===== src/rtl/lc3b_types.sv =====
// -----------------------------------------------------------------------------
// lc3b_types
// Shared LC-3b types for the decode stage: instruction word, opcode and ALU
// operation enums, mux-select constants, decode FSM state, indirect phase
// selector and the lc3b_control word carried down the pipeline.
// -----------------------------------------------------------------------------
package lc3b_types;

    typedef logic [15:0] lc3b_word;

    typedef enum logic [3:0] {
        op_br   = 4'h0,
        op_add  = 4'h1,
        op_ldb  = 4'h2,
        op_stb  = 4'h3,
        op_jsr  = 4'h4,
        op_and  = 4'h5,
        op_ldr  = 4'h6,
        op_str  = 4'h7,
        op_rti  = 4'h8,
        op_not  = 4'h9,
        op_ldi  = 4'hA,
        op_sti  = 4'hB,
        op_jmp  = 4'hC,
        op_shf  = 4'hD,
        op_lea  = 4'hE,
        op_trap = 4'hF
    } lc3b_opcode;

    typedef enum logic [2:0] {
        alu_add  = 3'd0,
        alu_and  = 3'd1,
        alu_not  = 3'd2,
        alu_pass = 3'd3,
        alu_sll  = 3'd4,
        alu_srl  = 3'd5,
        alu_sra  = 3'd6
    } lc3b_aluop;

    // PC mux selects
    localparam logic [1:0] PC_PLUS2  = 2'd0;
    localparam logic [1:0] PC_OFFSET = 2'd1;
    localparam logic [1:0] PC_SR1    = 2'd2;
    localparam logic [1:0] PC_MEM    = 2'd3;

    // Write-back mux selects
    localparam logic [1:0] WB_ALU  = 2'd0;
    localparam logic [1:0] WB_MEM  = 2'd1;
    localparam logic [1:0] WB_PC   = 2'd2;
    localparam logic [1:0] WB_ADDR = 2'd3;

    // Offset mux selects
    localparam logic [1:0] OFF6  = 2'd0;
    localparam logic [1:0] OFF9  = 2'd1;
    localparam logic [1:0] OFF11 = 2'd2;

    typedef enum logic {
        IDLE = 1'b0,
        IND2 = 1'b1
    } lc3b_decode_state;

    // Which control word the ROM produces for LDI/STI; ignored otherwise.
    typedef enum logic [1:0] {
        PH_NORMAL = 2'd0,
        PH_IND1   = 2'd1,
        PH_IND2   = 2'd2
    } lc3b_phase;

    typedef struct packed {
        lc3b_opcode opcode;
        lc3b_aluop  aluop;
        logic       load_regfile;
        logic       load_cc;
        logic       load_pc;
        logic       read_memory;
        logic       write_memory;
        logic       immsr2_mux_sel;
        logic       dest_mux_sel;
        logic       address_mux_sel;
        logic       instrsr1_mux_sel;
        logic [1:0] pc_mux_sel;
        logic [1:0] offset_mux_sel;
        logic [1:0] wb_mux_sel;
        lc3b_word   ir;
    } lc3b_control;

    // All-zero word: opcode decodes as op_br, aluop as alu_add.
    localparam lc3b_control CTRL_RESET = '0;

    function automatic logic is_indirect(input lc3b_word ir);
        return (ir[15:12] == op_ldi) || (ir[15:12] == op_sti);
    endfunction

endpackage


===== src/rtl/lc3b_decode_stage_if.sv =====
// -----------------------------------------------------------------------------
// lc3b_decode_stage_if
// Fetch-side and execute-side signals of the decode stage.
//   if_valid/if_ir/if_pc/if_ready : fetch -> decode handshake
//   flush                         : drop held work
//   ex_ready                      : execute consumes ex_ctrl
//   ex_valid/ex_ctrl/ex_pc/ex_indirect : ID/EX register contents
// Modports: slave = decode stage, master = surrounding pipeline.
// -----------------------------------------------------------------------------
interface lc3b_decode_stage_if;
    import lc3b_types::*;

    logic        if_valid;
    lc3b_word    if_ir;
    lc3b_word    if_pc;
    logic        if_ready;
    logic        flush;
    logic        ex_ready;
    logic        ex_valid;
    lc3b_control ex_ctrl;
    lc3b_word    ex_pc;
    logic        ex_indirect;

    modport slave (
        input  if_valid, if_ir, if_pc, flush, ex_ready,
        output if_ready, ex_valid, ex_ctrl, ex_pc, ex_indirect
    );

    modport master (
        output if_valid, if_ir, if_pc, flush, ex_ready,
        input  if_ready, ex_valid, ex_ctrl, ex_pc, ex_indirect
    );

endinterface


===== src/rtl/lc3b_control_rom.sv =====
// -----------------------------------------------------------------------------
// lc3b_control_rom
// Purely combinational decode of an instruction word into lc3b_control.
//   i_ir    : instruction word
//   i_phase : PH_NORMAL, PH_IND1 or PH_IND2 (only LDI/STI look at it)
//   o_ctrl  : control word; opcode and ir always carry the instruction
// -----------------------------------------------------------------------------
module lc3b_control_rom
    import lc3b_types::*;
(
    input  lc3b_word    i_ir,
    input  lc3b_phase   i_phase,
    output lc3b_control o_ctrl
);

    always_comb begin
        // NOTE: o_ctrl gets a full default before the case, so every path
        // assigns every field and no latch can be inferred.
        o_ctrl        = CTRL_RESET;
        o_ctrl.opcode = lc3b_opcode'(i_ir[15:12]);
        o_ctrl.ir     = i_ir;

        case (o_ctrl.opcode)
            op_add, op_and, op_not: begin
                o_ctrl.aluop          = (o_ctrl.opcode == op_add) ? alu_add :
                                        (o_ctrl.opcode == op_and) ? alu_and : alu_not;
                o_ctrl.load_regfile   = 1'b1;
                o_ctrl.load_cc        = 1'b1;
                o_ctrl.immsr2_mux_sel = (o_ctrl.opcode == op_not) ? 1'b0 : i_ir[5];
            end
            op_shf: begin
                // ir[5] set selects arithmetic right shift for both 10 and 11.
                o_ctrl.aluop        = i_ir[5] ? alu_sra : (i_ir[4] ? alu_srl : alu_sll);
                o_ctrl.load_regfile = 1'b1;
                o_ctrl.load_cc      = 1'b1;
            end
            op_br: begin
                o_ctrl.load_pc        = 1'b1;
                o_ctrl.pc_mux_sel     = PC_OFFSET;
                o_ctrl.offset_mux_sel = OFF9;
            end
            op_jmp: begin
                o_ctrl.load_pc    = 1'b1;
                o_ctrl.pc_mux_sel = PC_SR1;
            end
            op_jsr: begin
                o_ctrl.load_pc      = 1'b1;
                o_ctrl.load_regfile = 1'b1;
                o_ctrl.dest_mux_sel = 1'b1;
                o_ctrl.wb_mux_sel   = WB_PC;
                if (i_ir[11]) begin
                    o_ctrl.pc_mux_sel     = PC_OFFSET;
                    o_ctrl.offset_mux_sel = OFF11;
                end else begin
                    o_ctrl.pc_mux_sel = PC_SR1;
                end
            end
            op_ldr, op_ldb: begin
                o_ctrl.read_memory    = 1'b1;
                o_ctrl.load_regfile   = 1'b1;
                o_ctrl.load_cc        = 1'b1;
                o_ctrl.wb_mux_sel     = WB_MEM;
                o_ctrl.offset_mux_sel = OFF6;
            end
            op_str, op_stb: begin
                o_ctrl.write_memory     = 1'b1;
                o_ctrl.offset_mux_sel   = OFF6;
                o_ctrl.instrsr1_mux_sel = 1'b1;
            end
            op_lea: begin
                o_ctrl.load_regfile   = 1'b1;
                o_ctrl.load_cc        = 1'b1;
                o_ctrl.wb_mux_sel     = WB_ADDR;
                o_ctrl.offset_mux_sel = OFF9;
            end
            op_trap: begin
                o_ctrl.read_memory     = 1'b1;
                o_ctrl.address_mux_sel = 1'b1;
                o_ctrl.load_pc         = 1'b1;
                o_ctrl.pc_mux_sel      = PC_MEM;
                o_ctrl.load_regfile    = 1'b1;
                o_ctrl.dest_mux_sel    = 1'b1;
                o_ctrl.wb_mux_sel      = WB_PC;
            end
            op_ldi, op_sti: begin
                if (i_phase == PH_IND2) begin
                    // Address comes from the phase-1 read data, not trapvect.
                    o_ctrl.address_mux_sel = 1'b0;
                    if (o_ctrl.opcode == op_ldi) begin
                        o_ctrl.read_memory  = 1'b1;
                        o_ctrl.load_regfile = 1'b1;
                        o_ctrl.load_cc      = 1'b1;
                        o_ctrl.wb_mux_sel   = WB_MEM;
                    end else begin
                        o_ctrl.write_memory     = 1'b1;
                        o_ctrl.instrsr1_mux_sel = 1'b1;
                    end
                end else begin
                    // Phase 1: fetch the pointer only, no architectural write.
                    o_ctrl.read_memory    = 1'b1;
                    o_ctrl.offset_mux_sel = OFF6;
                    o_ctrl.wb_mux_sel     = WB_MEM;
                end
            end
            default: begin
                // RTI is not supported here and executes as a NOP.
                o_ctrl.aluop = alu_pass;
            end
        endcase
    end

endmodule


===== src/rtl/lc3b_decode_stage.sv =====
// -----------------------------------------------------------------------------
// lc3b_decode_stage
// Decode stage between fetch and execute. Accepts an instruction over a
// valid/ready handshake, decodes it through lc3b_control_rom and holds the
// result in the ID/EX register. LDI/STI are issued as two control words.
//   clk   : clock, rising edge
//   rst_n : synchronous active-low reset
//   bus   : lc3b_decode_stage_if.slave (fetch handshake, flush, ID/EX outputs)
// -----------------------------------------------------------------------------
module lc3b_decode_stage
    import lc3b_types::*;
(
    input  logic                  clk,
    input  logic                  rst_n,
    lc3b_decode_stage_if.slave    bus
);

    lc3b_decode_state r_state;
    lc3b_decode_state w_state_next;

    logic        r_ex_valid;
    logic        r_ex_indirect;
    lc3b_control r_ex_ctrl;
    lc3b_word    r_ex_pc;

    logic        w_if_ready;
    logic        w_if_fire;
    logic        w_is_ind;
    logic        w_load_new;
    logic        w_load_ph2;
    logic        w_drain;
    lc3b_word    w_rom_ir;
    lc3b_phase   w_rom_phase;
    lc3b_control w_rom_ctrl;

    assign w_is_ind  = is_indirect(bus.if_ir);
    assign w_if_fire = bus.if_valid & w_if_ready;

    // ------------------------------------------------------------ state register
    always_ff @(posedge clk) begin
        // NOTE: sequential state uses non-blocking assignments so every
        // register samples pre-edge values regardless of block ordering.
        if (!rst_n) begin
            r_state <= IDLE;
        end else begin
            r_state <= w_state_next;
        end
    end

    // ------------------------------------------------------------ next state
    always_comb begin
        w_state_next = r_state;
        if (bus.flush) begin
            w_state_next = IDLE;
        end else begin
            case (r_state)
                IDLE:    if (w_if_fire && w_is_ind) w_state_next = IND2;
                IND2:    if (bus.ex_ready)          w_state_next = IDLE;
                default: w_state_next = IDLE;
            endcase
        end
    end

    // ------------------------------------------------------------ FSM outputs
    always_comb begin
        w_if_ready  = rst_n && (r_state == IDLE) && (!r_ex_valid || bus.ex_ready) && !bus.flush;
        w_load_new  = 1'b0;
        w_load_ph2  = 1'b0;
        w_drain     = 1'b0;
        w_rom_ir    = bus.if_ir;
        w_rom_phase = w_is_ind ? PH_IND1 : PH_NORMAL;
        case (r_state)
            IDLE: begin
                w_load_new = w_if_fire;
                w_drain    = !w_if_fire && bus.ex_ready;
            end
            IND2: begin
                // Phase 2 re-decodes the instruction already held in ID/EX.
                w_rom_ir    = r_ex_ctrl.ir;
                w_rom_phase = PH_IND2;
                w_load_ph2  = bus.ex_ready;
            end
            default: ;
        endcase
    end

    lc3b_control_rom u_rom (
        .i_ir    (w_rom_ir),
        .i_phase (w_rom_phase),
        .o_ctrl  (w_rom_ctrl)
    );

    // ------------------------------------------------------------ ID/EX register
    always_ff @(posedge clk) begin
        if (!rst_n) begin
            r_ex_valid    <= 1'b0;
            r_ex_indirect <= 1'b0;
            r_ex_ctrl     <= CTRL_RESET;
            r_ex_pc       <= '0;
        end else if (bus.flush) begin
            r_ex_valid    <= 1'b0;
            r_ex_indirect <= 1'b0;
        end else if (w_load_new) begin
            r_ex_valid    <= 1'b1;
            r_ex_indirect <= 1'b0;
            r_ex_ctrl     <= w_rom_ctrl;
            r_ex_pc       <= bus.if_pc;
        end else if (w_load_ph2) begin
            r_ex_indirect <= 1'b1;
            r_ex_ctrl     <= w_rom_ctrl;
        end else if (w_drain) begin
            r_ex_valid    <= 1'b0;
            r_ex_indirect <= 1'b0;
        end
    end

    assign bus.if_ready    = w_if_ready;
    assign bus.ex_valid    = r_ex_valid;
    assign bus.ex_indirect = r_ex_indirect;
    assign bus.ex_ctrl     = r_ex_ctrl;
    assign bus.ex_pc       = r_ex_pc;

endmodule


===== src/flat_wrapper.sv =====
// flat-port wrapper written by rule: the top's interface ports become plain ports
module lc3b_decode_stage_flat import lc3b_types::*;
  (clk, rst_n, bus_if_valid, bus_if_ir, bus_if_pc, bus_flush, bus_ex_ready, bus_if_ready, bus_ex_valid, bus_ex_ctrl, bus_ex_pc, bus_ex_indirect);
  lc3b_decode_stage_if bus_i ();
  input  logic clk;
  input  logic rst_n;
  input wire logic [$bits(bus_i.if_valid)-1:0] bus_if_valid;
  input wire logic [$bits(bus_i.if_ir)-1:0] bus_if_ir;
  input wire logic [$bits(bus_i.if_pc)-1:0] bus_if_pc;
  input wire logic [$bits(bus_i.flush)-1:0] bus_flush;
  input wire logic [$bits(bus_i.ex_ready)-1:0] bus_ex_ready;
  output wire logic [$bits(bus_i.if_ready)-1:0] bus_if_ready;
  output wire logic [$bits(bus_i.ex_valid)-1:0] bus_ex_valid;
  output wire logic [$bits(bus_i.ex_ctrl)-1:0] bus_ex_ctrl;
  output wire logic [$bits(bus_i.ex_pc)-1:0] bus_ex_pc;
  output wire logic [$bits(bus_i.ex_indirect)-1:0] bus_ex_indirect;
  assign bus_i.if_valid = bus_if_valid;
  assign bus_i.if_ir = bus_if_ir;
  assign bus_i.if_pc = bus_if_pc;
  assign bus_i.flush = bus_flush;
  assign bus_i.ex_ready = bus_ex_ready;
  assign bus_if_ready = bus_i.if_ready;
  assign bus_ex_valid = bus_i.ex_valid;
  assign bus_ex_ctrl = bus_i.ex_ctrl;
  assign bus_ex_pc = bus_i.ex_pc;
  assign bus_ex_indirect = bus_i.ex_indirect;
  lc3b_decode_stage u_core (.clk(clk), .rst_n(rst_n), .bus(bus_i));
endmodule

===== config.mk =====
export PLATFORM = asap7
export DESIGN_NAME = lc3b_decode_stage_flat
export DESIGN_NICKNAME = d
export VERILOG_FILES = /design/src/rtl/lc3b_types.sv /design/src/rtl/lc3b_decode_stage_if.sv /design/src/rtl/lc3b_control_rom.sv /design/src/rtl/lc3b_decode_stage.sv /design/src/flat_wrapper.sv
export SDC_FILE = /design/constraint.sdc
export NUM_CORES = 1
export LEC_CHECK = 0
export ABC_AREA = 1
export BUFFER_PORTS_ARGS = -buffer_cell BUFx2_ASAP7_75t_R
export CAP_MARGIN = 20
export CORE_UTILIZATION = 54
export CORNER = TC
export CTS_BUF_LIST = BUFx4_ASAP7_75t_R
export DETAILED_ROUTE_END_ITERATION = 10
export PLACE_DENSITY = 0.81
export SETUP_SLACK_MARGIN = 30.0
export SYNTH_ARGS = -nofsm -noshare
export SYNTH_HDL_FRONTEND = slang
export SYNTH_SLANG_ARGS = --single-unit

===== constraint.sdc =====
# times in ps, capacitances in fF
create_clock -name clk -period 264 [get_ports clk]
set_input_delay 26.4 -clock clk [delete_from_list [all_inputs] [get_ports clk]]
set_output_delay 26.4 -clock clk [all_outputs]
set_load 1 [all_outputs]

* Word-level counts from Yosys, hierarchy flattened *
Cells that the tools add are included.

word-level totals
  register bits after elaboration = 57
  input bits = 37
  output and inout port bits = 57

cells by class
  eq/ne operators = 18
  multiplexer cells = 44
  bitwise logic cells = 4
  reductions and logical operators = 30

operators with widths
  operator            count
  $mux 38             2
  $eq 4x4->1 const B  9
  $mux 1              22
  $eq 4x3->1 const B  4
  $mux 16             1
  $mux 2              8
  $pmux 2 s4          2
  $pmux 1 s2          7
  $reduce_or 2->1     6
  $reduce_or 11->1    1
  $pmux 3 s3          1
  $reduce_or 3->1     3
  $reduce_or 9->1     1
  $eq 4x2->1 const B  2
  $reduce_or 7->1     1
  $reduce_and 2->1    3
  $reduce_bool 2->1   3
  $logic_and 1x1->1   5
  $eq 4x1->1 const B  1
  $logic_not 4->1     1
  $pmux 2 s2          1
  $reduce_or 4->1     1
  $logic_not 1->1     3
  $not 1->1           3
  4 further kinds     5

* Longest topological paths before layout *
Gate-level depths: netlist of the first run.

  word-level depth = 11
  depth in mapped cells = 9
  mapped depth without buffers = 8

* By module *
A second synthesis of the first run with hierarchy kept.

unflattened totals
  cells, all modules = 433
  area total of the unflattened synthesis = 49.980 sq um

modules (own cells, without submodules)
  module             times used  cells each  area an instance (sq um)
  lc3b_decode_stage  1           354         42.778
  lc3b_control_rom   1           79          7.203

* Worst setup path after synthesis of the first run *
OpenSTA, ideal clock, no wires.

  kind = reg-to-reg
  start point = reg u_core.r_state
  end point = reg u_core.r_ex_ctrl, in the netlist u_core.bus.ex_ctrl[23]
  library setup time = 20.2 ps
  arrival = 233.7 ps
  required time = 243.8 ps
  setup slack = 10.1 ps
  cell stages (with the launch flop) = 8
  buffers on the path = 1
  period minus slack after synthesis = 253.9 ps
  cells stage by stage = DFFHQNx1 BUFx6f INVx1 AND3x1 AOI21x1 INVx5 OAI21x1 AND3x2

on the way
  longest elaborated chain between the ends = 8
  elaborated cells on any way between the ends = 17

RTL lines
  element                                          line                      source
  from (decl)                                      lc3b_decode_stage.sv:18   lc3b_decode_state r_state;
  from (signal assigned)                           lc3b_decode_stage.sv:46   r_state <= w_state_next;
  branches (longest 8 deep; another with $mux 38)  n/a
  to (signal assigned)                             lc3b_decode_stage.sv:106  r_ex_ctrl <= w_rom_ctrl;
  to (signal assigned)                             lc3b_decode_stage.sv:110  r_ex_ctrl <= w_rom_ctrl;
  to (decl)                                        lc3b_decode_stage.sv:23   lc3b_control r_ex_ctrl;

Parallel ways; which one is timed is not known. The select of a mux whose other input is x is not followed.
A chain may end at the register's enable or synchronous reset.

* Worst setup path after layout of the first run *
  start point = reg u_core.r_state
  end point = reg u_core.r_ex_ctrl, in the netlist u_core.bus.ex_ctrl[37]

on the way
  longest elaborated chain between the ends = 8
  elaborated cells on any way between the ends = 12

RTL lines
  element                          line                     source
  $not 1->1                        lc3b_decode_stage.sv:66  w_if_ready = rst_n && (r_state == IDLE) && (!r_ex_valid || bus.ex_ready) && !bus.flush;
  $logic_and 1x1->1 (3 in series)  lc3b_decode_stage.sv:66
  $and 1x1->1                      lc3b_decode_stage.sv:37  assign w_if_fire = bus.if_valid & w_if_ready;
  $mux 1                           lc3b_decode_stage.sv:72  case (r_state)
  $reduce_bool 2->1 (no line)      n/a
  $reduce_and 2->1 (no line)       n/a

Several ways; a longest one is shown, not always the timed one. The select of a mux whose other input is x is not followed.

==> results of run 1 <==
==> layout by cell type (no fill, tap or decap), drive strengths merged <==
cell type	n
AND2	7
AND3	5
AO21	13
AO32	1
AOI21	21
AOI211	1
BUF	165
CKINVDC	1
DFFHQN	52
INV	74
NAND2	24
NAND3	1
NOR2	25
OA21	56
OA211	1
OAI21	17
OR3	2
==> timing repair <==
item,4_1_cts,5_1_grt
pin swaps,28,31
hold endpoints to repair,22,5
setup buffers,15,3
setup endpoints to repair,50,51
resized for setup,38,13
hold buffers,22,5
cloned,4,2
==> cell families (layout without fill, tap and decap cells) <==
family	count (synthesis)	in the layout	share of synthesized area [%]
simple gates	64	64	15.8
compound gates	110	110	30.9
flops	52	52	40.1
buf+inv	91	240	13.3
==> power breakdown <==
group	total (µW)	internal, µW	switching (µW)
clock	127	42.2	84.9
sequential	253	247	6.06
combinational	116	61.4	54.8
total	496	350	146
==> per-stage QoR <==
| step | hold WS (ps) | area (µm²) | setup slack, ps | utilization [%] | power (µW) |
|---|---|---|---|---|---|
| 2_1_floorplan | 38.7 | 37.9 | 15.7 | - | 327 |
| 3_3_place_gp | 58.1 | 46.2 | 9.83 | 68.7 | 357 |
| 3_5_place_dp | 58.6 | 46.2 | 3.25 | 68.7 | 358 |
| 4_1_cts | 0.138 | 52.1 | 7.29 | 77.4 | 491 |
| 5_1_grt | 8.26 | 53.5 | -8.92 | 79.4 | 509 |
| 6_report | 8.48 | 53.5 | -0.693 | 79.4 | 496 |
==> critical path, cell delays in order (launching register included) <==
cell      delay, ps
DFFHQNx1         63
BUFx6f           26
INVx3            11
AND3x1           18
AOI21x1          47
BUFx3            39
OA21x2           23
OA21x2           21
==> flip-flops by register name (all words and copies together), names as in the netlist <==
signal	cells
u_core.bus.ex_ctrl	33
u_core.bus.ex_indirect	1
u_core.bus.ex_pc	16
u_core.bus.ex_valid	1
u_core.r_state	1
==> layer usage <==
metal	GRT usage, %	vias up	wire length, µm	part of all wire (%)
M7	0	-	0	0
M6	0	0	0	0
M5	4.26	0	45	5.1
M4	3.38	62	81	9.2
M3	18.5	171	438	50
M2	20.5	1611	317	36
M1	-	1276	-	-
==> worst max path at each step <==
stage / start / end / depth (start not counted)
3_5_place_dp: u_core.r_state$_SDFF_PP0_ / u_core.bus.ex_ctrl[37]$_SDFFE_PN0P_ / 7
3_3_place_gp: u_core.r_state$_SDFF_PP0_ / u_core.bus.ex_ctrl[33]$_SDFFE_PN0P_ / 7
2_1_floorplan: u_core.r_state$_SDFF_PP0_ / u_core.bus.ex_ctrl[37]$_SDFFE_PN0P_ / 7
5_1_grt: u_core.r_state$_SDFF_PP0_ / u_core.bus.ex_ctrl[27]$_SDFFE_PN0P_ / 9
6_report: u_core.r_state$_SDFF_PP0_ / u_core.bus.ex_ctrl[37]$_SDFFE_PN0P_ / 7
4_1_cts: u_core.r_state$_SDFF_PP0_ / u_core.bus.ex_ctrl[30]$_SDFFE_PN0P_ / 9
==> synthesized netlist by cell type, drive strengths merged <==
master | count | share of area [%]
NAND3 | 1 | 0.42
AO21 | 13 | 3.0
BUF | 19 | 4.7
OA21 | 56 | 15
OA211 | 1 | 0.31
INV | 72 | 8.5
AOI21 | 21 | 6.5
AOI211 | 1 | 0.46
AO32 | 1 | 0.31
NOR2 | 25 | 6.2
NAND2 | 24 | 5.9
DFFHQN | 52 | 40
OAI21 | 17 | 5.2
AND3 | 5 | 1.2
AND2 | 7 | 1.6
OR3 | 2 | 0.46
==> cell type report <==
cell class / count / area [µm²]
tap: 60 / 1.75
clock buffer: 5 / 0.510
clock inverter: 3 / 0.525
timing repair buffer: 160 / 13.7
sequential: 52 / 15.2
fill: 322 / 13.9
inverter: 72 / 3.32
multi-input combinational: 174 / 18.5
==> flow_summary_export.csv, run 1 <==
group,metric,value,unit
floorplan,start_util,56.2,%
min_path,whs_endpoint,"u_core.bus.ex_ctrl[4]$_SDFFE_PN0P_",
synthesis,yosysWarnings,1,
placed_design,port_buffers,93,
clocking,cts-root-buf,"BUFx4",
status,status,"finished, violations left",
power_and_ir_drop,leakage,0.0534,µW
clocking,cts_tree,"done",
timing,tns,-1.09,ps
clocking,clock_path_buffers,2,
synthesis,synth.distinct_cells,23,
placed_design,place_inst,467,
power_and_ir_drop,vdd_ir_drop_max,0.00297,V
setup_path,critPathMaxFanout,7,
grt,grt_overflow,0,
grt,grt_start_max_net_pins,33,
setup_path,rr_endpoint,"u_core.bus.ex_ctrl[37]$_SDFFE_PN0P_",
setup_path,r2r_slack,-0.7,ps
floorplan,die_h,10.4,µm
final_layout,finalNonFillerCells,526,
routing,viasPerCell,5.93,
floorplan,num_rows,30,
synthesis,ys_seq_elements,52,
timing,hold_viol,0,
floorplan,core_area,67.4,µm²
timing,rsz0062_at_grt,"true",
status,violations,"setup timing",
timing,min_period_over_period,100,%
run,maxCapViolations,0,
timing,relSlewSlack,70.3,%
floorplan,die_w,10.4,µm
timing,slew_viol_final,0,
routing,drt_iter0_drc,53,
placed_design,dp_hpwl,584,µm
timing,worstMarginPinSlew,94.9,ps
grt,grt_pass1_vias,3018,
routing,vias,3120,
synthesis,avgSynthCellArea,0.119,µm²
setup_path,endpoint_kind,"register",
timing,fmax,3780,MHz
clocking,clkSlewWorstSetupHoldPaths,32,ps
routing,drtPass1Iterations,3,
setup_path,crit_type,"reg2reg",
min_path,worstHoldPathCells,4,
synthesis,yosysSeqAreaShare,40.1,%
synthesis,syn_area,37.9,µm²
timing,skew,4.89,ps
power_and_ir_drop,p_per_area,9280,nW/µm²
synthesis,synthesis.nets,354,
final_layout,syn2layout_area_growth,41.3,%
clocking,numCtsBuffers,5,
setup_path,rr_worst_depth,7,
clocking,clock-sinks,52,
placed_design,gp_congestion,0.539,
floorplan,die_area,108,µm²
final_layout,diodes,0,
timing,finalWorstSetupSlack,-0.693,ps
timing,period_minus_slack,265,ps
setup_path,start_kind,"register",
synthesis,netlist_instances,317,
grt,grt_first_pass_wirelength,1.34,mm
min_path,hp-start,"bus_if_ir[4]",
setup_path,r2r-start,"u_core.r_state$_SDFF_PP0_",
min_path,min_path_type,"in2reg",
clocking,insertion_delay,61,ps
grt,grt_usage,9.53,%
final_layout,drive_gt1_share,54.9,%
routing,totalWireLength,883,µm
routing,ant_nets,0,
final_layout,fin_nets,502,
timing,finalSetupViolCount,3,
routing,wl_per_cell,1.68,µm
routing,route.detailed.drc,0,
floorplan,io_pins,94,
setup_path,cp.arrival,314,ps
clocking,htreeDepth,2,
setup_path,cp_data_required_time,313,ps
(Power assumes the default switching activity.)
==> inputs of run 2 (changes only) <==
- ABC_AREA: 1 -> 0
- CORE_UTILIZATION: 54 -> 53
- PLACE_DENSITY: 0.81 -> 0.8
==> run 2 against run 1 <==
Net effect: the run still ends with setup timing unresolved; largest power group unchanged; highest routed layer unchanged; register-to-register slack worse by 3 ps; sequential share of layout area increased by 2.1 points; critical path depth increased by 1; clock-buffer cell count stayed put.
==> flow_summary_export.csv, run 2 <==
group,metric,value,unit
floorplan,io_pins,94,
routing,drt_iter0_drc,100,
timing,skew,4.05,ps
routing,viasPerCell,6.54,
floorplan,die_area,107,µm²
timing,fmax,3740,MHz
setup_path,start_kind,"register",
synthesis,netlist_instances,296,
clocking,htreeDepth,2,
floorplan,num_rows,30,
placed_design,dp_hpwl,589,µm
final_layout,largest_reg_flops,33,
power_and_ir_drop,p_per_area,9550,nW/µm²
routing,route.detailed.drc,0,
timing,min_period_over_period,101,%
power_and_ir_drop,leakage,0.0513,µW
setup_path,r2r_slack,-4,ps
final_layout,fin_nets,465,
final_layout,finish.instance_area,49.8,µm²
synthesis,syn_area,36.8,µm²
synthesis,synth_top_area_cell,"DFFHQNx1",
synthesis,ys_seq_elements,52,
synthesis,avgSynthCellArea,0.124,µm²
synthesis,synthArstFlopShare,0,%
synthesis,synthesis.nets,333,
timing,finalSetupViolCount,18,
routing,wl_m2,300,µm
clocking,insertion_delay,60,ps
grt,grt_overflow,0,
timing,tns,-19.5,ps
power_and_ir_drop,seq_power_share,52.6,%
routing,totalWireLength,859,µm
synthesis,yosysSeqAreaShare,41.2,%
final_layout,multiInputGateArea,17.2,µm²
clocking,clock-sinks,52,
final_layout,final_common_cell,"BUFx2",
synthesis,yosysWarnings,1,
placed_design,postPlaceCellArea,45.0,µm²
placed_design,port_buffers,93,
setup_path,crit_type,"reg2reg",
final_layout,finalNonFillerCells,489,
setup_path,rr_endpoint,"u_core.bus.ex_ctrl[34]$_SDFFE_PN0P_",
routing,wl_per_cell,1.76,µm
run,maxCapViolations,0,
min_path,whs_endpoint,"u_core.bus.ex_valid$_SDFFE_PP0P_",
floorplan,core_area,66.9,µm²
status,status,"finished, violations left",
clocking,clkSlewWorstSetupHoldPaths,31,ps
power_and_ir_drop,combPwrFrac,21.6,%
synthesis,synth_area_leaders,"DFFHQNx1, OA211x2, AO21x1",
placed_design,place_inst,442,
routing,wl_m4,89,µm
grt,grt_first_pass_wirelength,1.38,mm
final_layout,diodes,0,
setup_path,cp_data_required_time,312,ps
floorplan,die_w,10.3,µm
setup_path,critPathMaxFanout,7,
routing,vias,3196,
power_and_ir_drop,intPower,345,µW
timing,rsz0062_at_grt,"true",
power_and_ir_drop,power.switching,130,µW
grt,grt_pass1_vias,3085,
synthesis,synth.distinct_cells,28,
min_path,worstHoldPathCells,3,
final_layout,drive_gt1_share,57.8,%
synthesis,synthFlopType,"DFFHQNx1",
grt,grt_start_max_net_pins,52,
setup_path,endpoint_kind,"register",
timing,relSlewSlack,66.4,%
timing,finalWorstSetupSlack,-3.62,ps
final_layout,final_cell_mix,"BUFx2, INVx1, DFFHQNx1",
clocking,cts_tree,"done",
power_and_ir_drop,swShare,27.4,%
timing,period_minus_slack,268,ps
setup_path,cp.arrival,316,ps
synthesis,synth.most_common_cell,"INVx1",
min_path,min_path_type,"in2reg",
synthesis,synth_top_area_share,41.2,%
clocking,numCtsBuffers,5,
final_layout,syn2layout_area_growth,35.6,%
clocking,clock_path_buffers,2,
clocking,cts-root-buf,"BUFx4",
power_and_ir_drop,pwr-share-clk,25.8,%
routing,drtPass1Iterations,4,
final_layout,ff_latch_area,15.2,µm²
setup_path,r2r-start,"u_core.r_state$_SDFF_PP0_",
timing,slew_viol_final,0,
final_layout,n_fill_cell,333,
min_path,hp-start,"bus_if_valid",
power_and_ir_drop,vdd_ir_drop_max,0.00250,V
timing,worstMarginPinSlew,107,ps
placed_design,gp_congestion,0.516,
floorplan,die_h,10.3,µm
routing,wl_m3,419,µm
timing,hold_viol,0,
floorplan,start_util,54.9,%
routing,ant_nets,0,
grt,grt_usage,9.87,%
synthesis,synthTopCellsByCount,"INVx1, DFFHQNx1, OA211x2",
status,violations,"setup timing",
setup_path,rr_worst_depth,8,
==> run 2: cell types whose count changed after synthesis, sizes merged, moves of 9 or more <==
cell	delta
AOI21	-17
INV	-17
OAI21	-16
OA21	-33
OA211	+37
AO21	+19
NAND2	-9
NOR2	-20
==> run 2: power by group through the flow <==
stage	clock network, µW	registers, µW	logic [µW]
floorplan	0	260	62.3
global placement	0	260	88.5
detailed placement	0	260	89.4
CTS	123	250	100
global route	129	251	108
finish	123	250	103
==> run 2: logic make-up after synthesis <==
logic type             share of synthesized area, %
buffers and inverters                          13.8
AOI/OAI and AO/OA                              30.5
DFF                                            41.2
and+or+nand+nor                                14.5
==> run 2: timing repair <==
action / CTS / global route
endpoints found under the setup margin: 51 / 52
resized for setup: 15 / 8
cloned: 2 / 1
hold buffers: 27 / 0
hold endpoints to repair: 27 / 0
setup buffers: 7 / 2
pin swaps: 9 / 6
==> run 2: worst max path at each step <==
stage / startpoint / endpoint / slack, ps / cells after the start
floorplan: u_core.r_state$_SDFF_PP0_ / u_core.bus.ex_ctrl[19]$_SDFFE_PN0P_ / 4 / 6
global placement: u_core.r_state$_SDFF_PP0_ / u_core.bus.ex_ctrl[17]$_SDFFE_PN0P_ / 6 / 7
detailed placement: u_core.r_state$_SDFF_PP0_ / u_core.bus.ex_ctrl[30]$_SDFFE_PN0P_ / 3 / 7
CTS: u_core.r_state$_SDFF_PP0_ / u_core.bus.ex_ctrl[34]$_SDFFE_PN0P_ / 0.3 / 8
global route: u_core.r_state$_SDFF_PP0_ / u_core.bus.ex_ctrl[34]$_SDFFE_PN0P_ / -11 / 8
finish: u_core.r_state$_SDFF_PP0_ / u_core.bus.ex_ctrl[34]$_SDFFE_PN0P_ / -4 / 8
==> run 2: area by class of cell <==
class | instances | share of cell area [%]
clock inverters | 3 | 0.556
well taps | 60 | 3.51
flip-flops and latches | 52 | 30.4
inverters | 55 | 4.86
repair buffers | 151 | 25.2
multi-input cells | 163 | 34.5
clock buffers | 5 | 1.02
==> run 2: stage by stage <==
| step | utilization, % | setup slack [ps] | hold slack [ps] | total power (µW) |
|---|---|---|---|---|
| after detailed placement | 67.2 | 2.59 | 62.3 | 350 |
| after global routing | 74.5 | -10.6 | 2.00 | 487 |
| after floorplan | - | 4.46 | 43.4 | 322 |
| final | 74.5 | -3.62 | 3.61 | 476 |
| after CTS | 73.7 | 0.251 | 3.60 | 474 |
| after global placement | 67.2 | 6.19 | 62.1 | 349 |
==> run 2: layer usage <==
layer | vias to the layer above | global-route usage (%) | part of all wire (%)
M5 | 0 | 4.17 | 5.7
M4 | 66 | 3.82 | 10
M6 | 0 | 0 | 0
M7 | - | 0 | 0
M2 | 1651 | 20.1 | 35
M1 | 1255 | - | -
M3 | 224 | 19.9 | 49
==> run 2: worst max-delay path, stage by stage, from the launching register on <==
cell      delay [ps]
DFFHQNx2          70
BUFx6f            27
BUFx6f            19
AOI21x1           21
NOR3x2            29
BUFx6f            30
BUFx12f           21
NAND2x2            8
OA211x2           26
==> inputs of run 3 (changes only) <==
- CORE_UTILIZATION: 53 -> 25
- PLACE_DENSITY: 0.8 -> 0.44
==> run 3 against run 2 <==
Net effect: the run now ends clean; first-iteration DRC count decreased by 48%; largest cell class unchanged; via count decreased by 3.6%; sequential power about the same; maximum frequency increased by 3.0%; utilization decreased by 39 points; clock-buffer cell count unchanged; power decreased by 0.33%; critical endpoint is now u_core.bus.ex_ctrl[32]$_SDFFE_PN0P_; highest routed layer unchanged; global-route usage decreased by 3.8 points.
==> flow_summary_export.csv, run 3 (synthesis gave the netlist of run 2 again) <==
group,metric,value,unit
floorplan,die_w,14.1,µm
timing,relSlewSlack,74.0,%
placed_design,port_buffers,93,
setup_path,crit_family,"compound AO/OA/AOI/OAI gates",
clocking,cts_tree,"done",
setup_path,critPathMaxFanout,6,
floorplan,io_pins,94,
clocking,clkSlewWorstSetupHoldPaths,31,ps
routing,drtPass1Iterations,3,
final_layout,finish.instance_area,50.7,µm²
routing,route.detailed.drc,0,
timing,slew_viol_final,0,
setup_path,slowest_delay,70,ps
setup_path,endpoint_kind,"register",
setup_path,cp.arrival,318,ps
timing,skew,4.00,ps
timing,worstMarginPinSlew,83.1,ps
setup_path,cpMostUsedCell,"BUFx6f",
power_and_ir_drop,vdd_ir_drop_max,0.00219,V
setup_path,crit_path_cell_trace,"BUFx6f -> INVx3 -> AOI21x1 -> OR3x1 -> BUFx6f -> AO221x1 -> OA211x2",
timing,min_period_over_period,98.4,%
setup_path,critPathBufInv,3,
final_layout,syn2layout_area_growth,37.9,%
routing,drt_iter0_drc,52,
power_and_ir_drop,swShare,27.3,%
floorplan,die_h,14.1,µm
timing,hold_viol,0,
grt,grt_pass1_vias,3025,
routing,vias,3081,
clocking,insertion_delay,61,ps
power_and_ir_drop,power.switching,130,µW
routing,totalWireLength,985,µm
power_and_ir_drop,power,474,µW
routing,ant_nets,0,
clocking,htreeDepth,2,
timing,period_minus_slack,260,ps
final_layout,final_common_cell,"BUFx2",
placed_design,place_ws,1.12,ps
floorplan,num_rows,44,
power_and_ir_drop,leakage,0.0509,µW
final_layout,fin_nets,467,
clocking,clock_path_buffers,2,
clocking,clock-sinks,52,
timing,finalWorstSetupSlack,4.14,ps
min_path,min_path_type,"in2reg",
timing,fmax,3850,MHz
final_layout,drive_gt1_share,57.8,%
final_layout,diodes,0,
setup_path,cpMaxStageDelayCell,"DFFHQNx2",
power_and_ir_drop,combPwrFrac,22.0,%
timing,rsz0062_at_grt,"true",
run,maxCapViolations,0,
routing,viasPerCell,5.94,
power_and_ir_drop,pwr-share-clk,25.2,%
placed_design,dp_hpwl,664,µm
setup_path,start_kind,"register",
grt,grt_start_max_net_pins,53,
final_layout,final_cell_mix,"BUFx2, INVx1, DFFHQNx1",
status,status,"complete, no violations",
floorplan,start_util,25.6,%
floorplan,core_area,144,µm²
final_layout,largest_reg_flops,33,
grt,grt_usage,6.06,%
power_and_ir_drop,intPower,345,µW
clocking,numCtsBuffers,5,
clocking,cts-root-buf,"BUFx4",
power_and_ir_drop,seq_power_share,52.7,%
placed_design,gp_congestion,0.519,
grt,grt_overflow,0,
floorplan,die_area,200,µm²
setup_path,cp_data_required_time,323,ps
placed_design,postPlaceCellArea,45.6,µm²
setup_path,crit_type,"reg2reg",
power_and_ir_drop,p_per_area,9350,nW/µm²
grt,grt_first_pass_wirelength,1.49,mm
timing,finalSetupViolCount,0,
routing,wl_per_cell,1.90,µm
==> run 3: changes by cell type in the layout (fill, tap and decap cells not counted), sizes merged <==
cell	change
BUF	+2
==> run 3: routing by layer <==
layer,up-vias,routed length (µm),share of wire (%),global-route usage (%)
M6,0,0,0,0
M7,-,0,0,0
M4,66,74,7.5,2.45
M5,0,67,6.8,2.81
M1,1259,-,-,-
M2,1610,415,42,13.6
M3,146,427,43,11.0
==> run 3: final timing paths <==
check	start	to	slack [ps]	cells after the start
setup / recovery	u_core.r_state$_SDFF_PP0_	u_core.bus.ex_ctrl[32]$_SDFFE_PN0P_	4	7
hold / removal	bus_if_pc[13]	u_core.bus.ex_pc[13]$_SDFFE_PN0P_	9	3
setup reg to reg	u_core.r_state$_SDFF_PP0_	u_core.bus.ex_ctrl[32]$_SDFFE_PN0P_	4	7
hold reg to reg	u_core.bus.ex_ctrl[31]$_SDFFE_PN0P_	u_core.bus.ex_ctrl[31]$_SDFFE_PN0P_	68	2
==> run 3: per-stage QoR <==
step                cells  utilization, %  hold WS [ps]  setup TNS, ps
global route          519            35.3          3.63          -52.1
finish                519            35.3          9.37              0
detailed placement    468            31.7          62.3              0
CTS                   513            34.6          5.75              0
floorplan             296               -          43.4              0
global placement      468            31.7          62.2              0
==> run 3: layout make-up <==
cell class                 instances  area, µm²
clock buffer                       5      0.510
clock inverter                     3      0.219
fill                             753       93.0
inverter                          55       2.43
multi-input combinational        163       17.2
sequential                        52       15.2
tap                               88       2.57
timing repair buffer             153       12.6
==> run 3: worst register-to-register path: stages (launching register included) <==
cell and delay, ps:
DFFHQNx2 70, BUFx6f 28, INVx3 12, AOI21x1 16
OR3x1 41, BUFx6f 24, AO221x1 31, OA211x2 35
==> run 3: power by group through the flow <==
stage / sequential [µW] / combinational [µW] / clock, µW
final: 250 / 105 / 120
after global routing: 251 / 110 / 131
after CTS: 250 / 102 / 125
after detailed placement: 260 / 90.6 / 0
after global placement: 260 / 91.0 / 0
after floorplan: 260 / 62.3 / 0
==> run 3: what timing repair did <==
action	CTS	global route
setup endpoints to repair	52	52
cloned	5	2
pin swaps	2	6
setup buffers	4	4
hold endpoints to repair	28	0
gates resized for setup	11	13
hold buffers	28	0
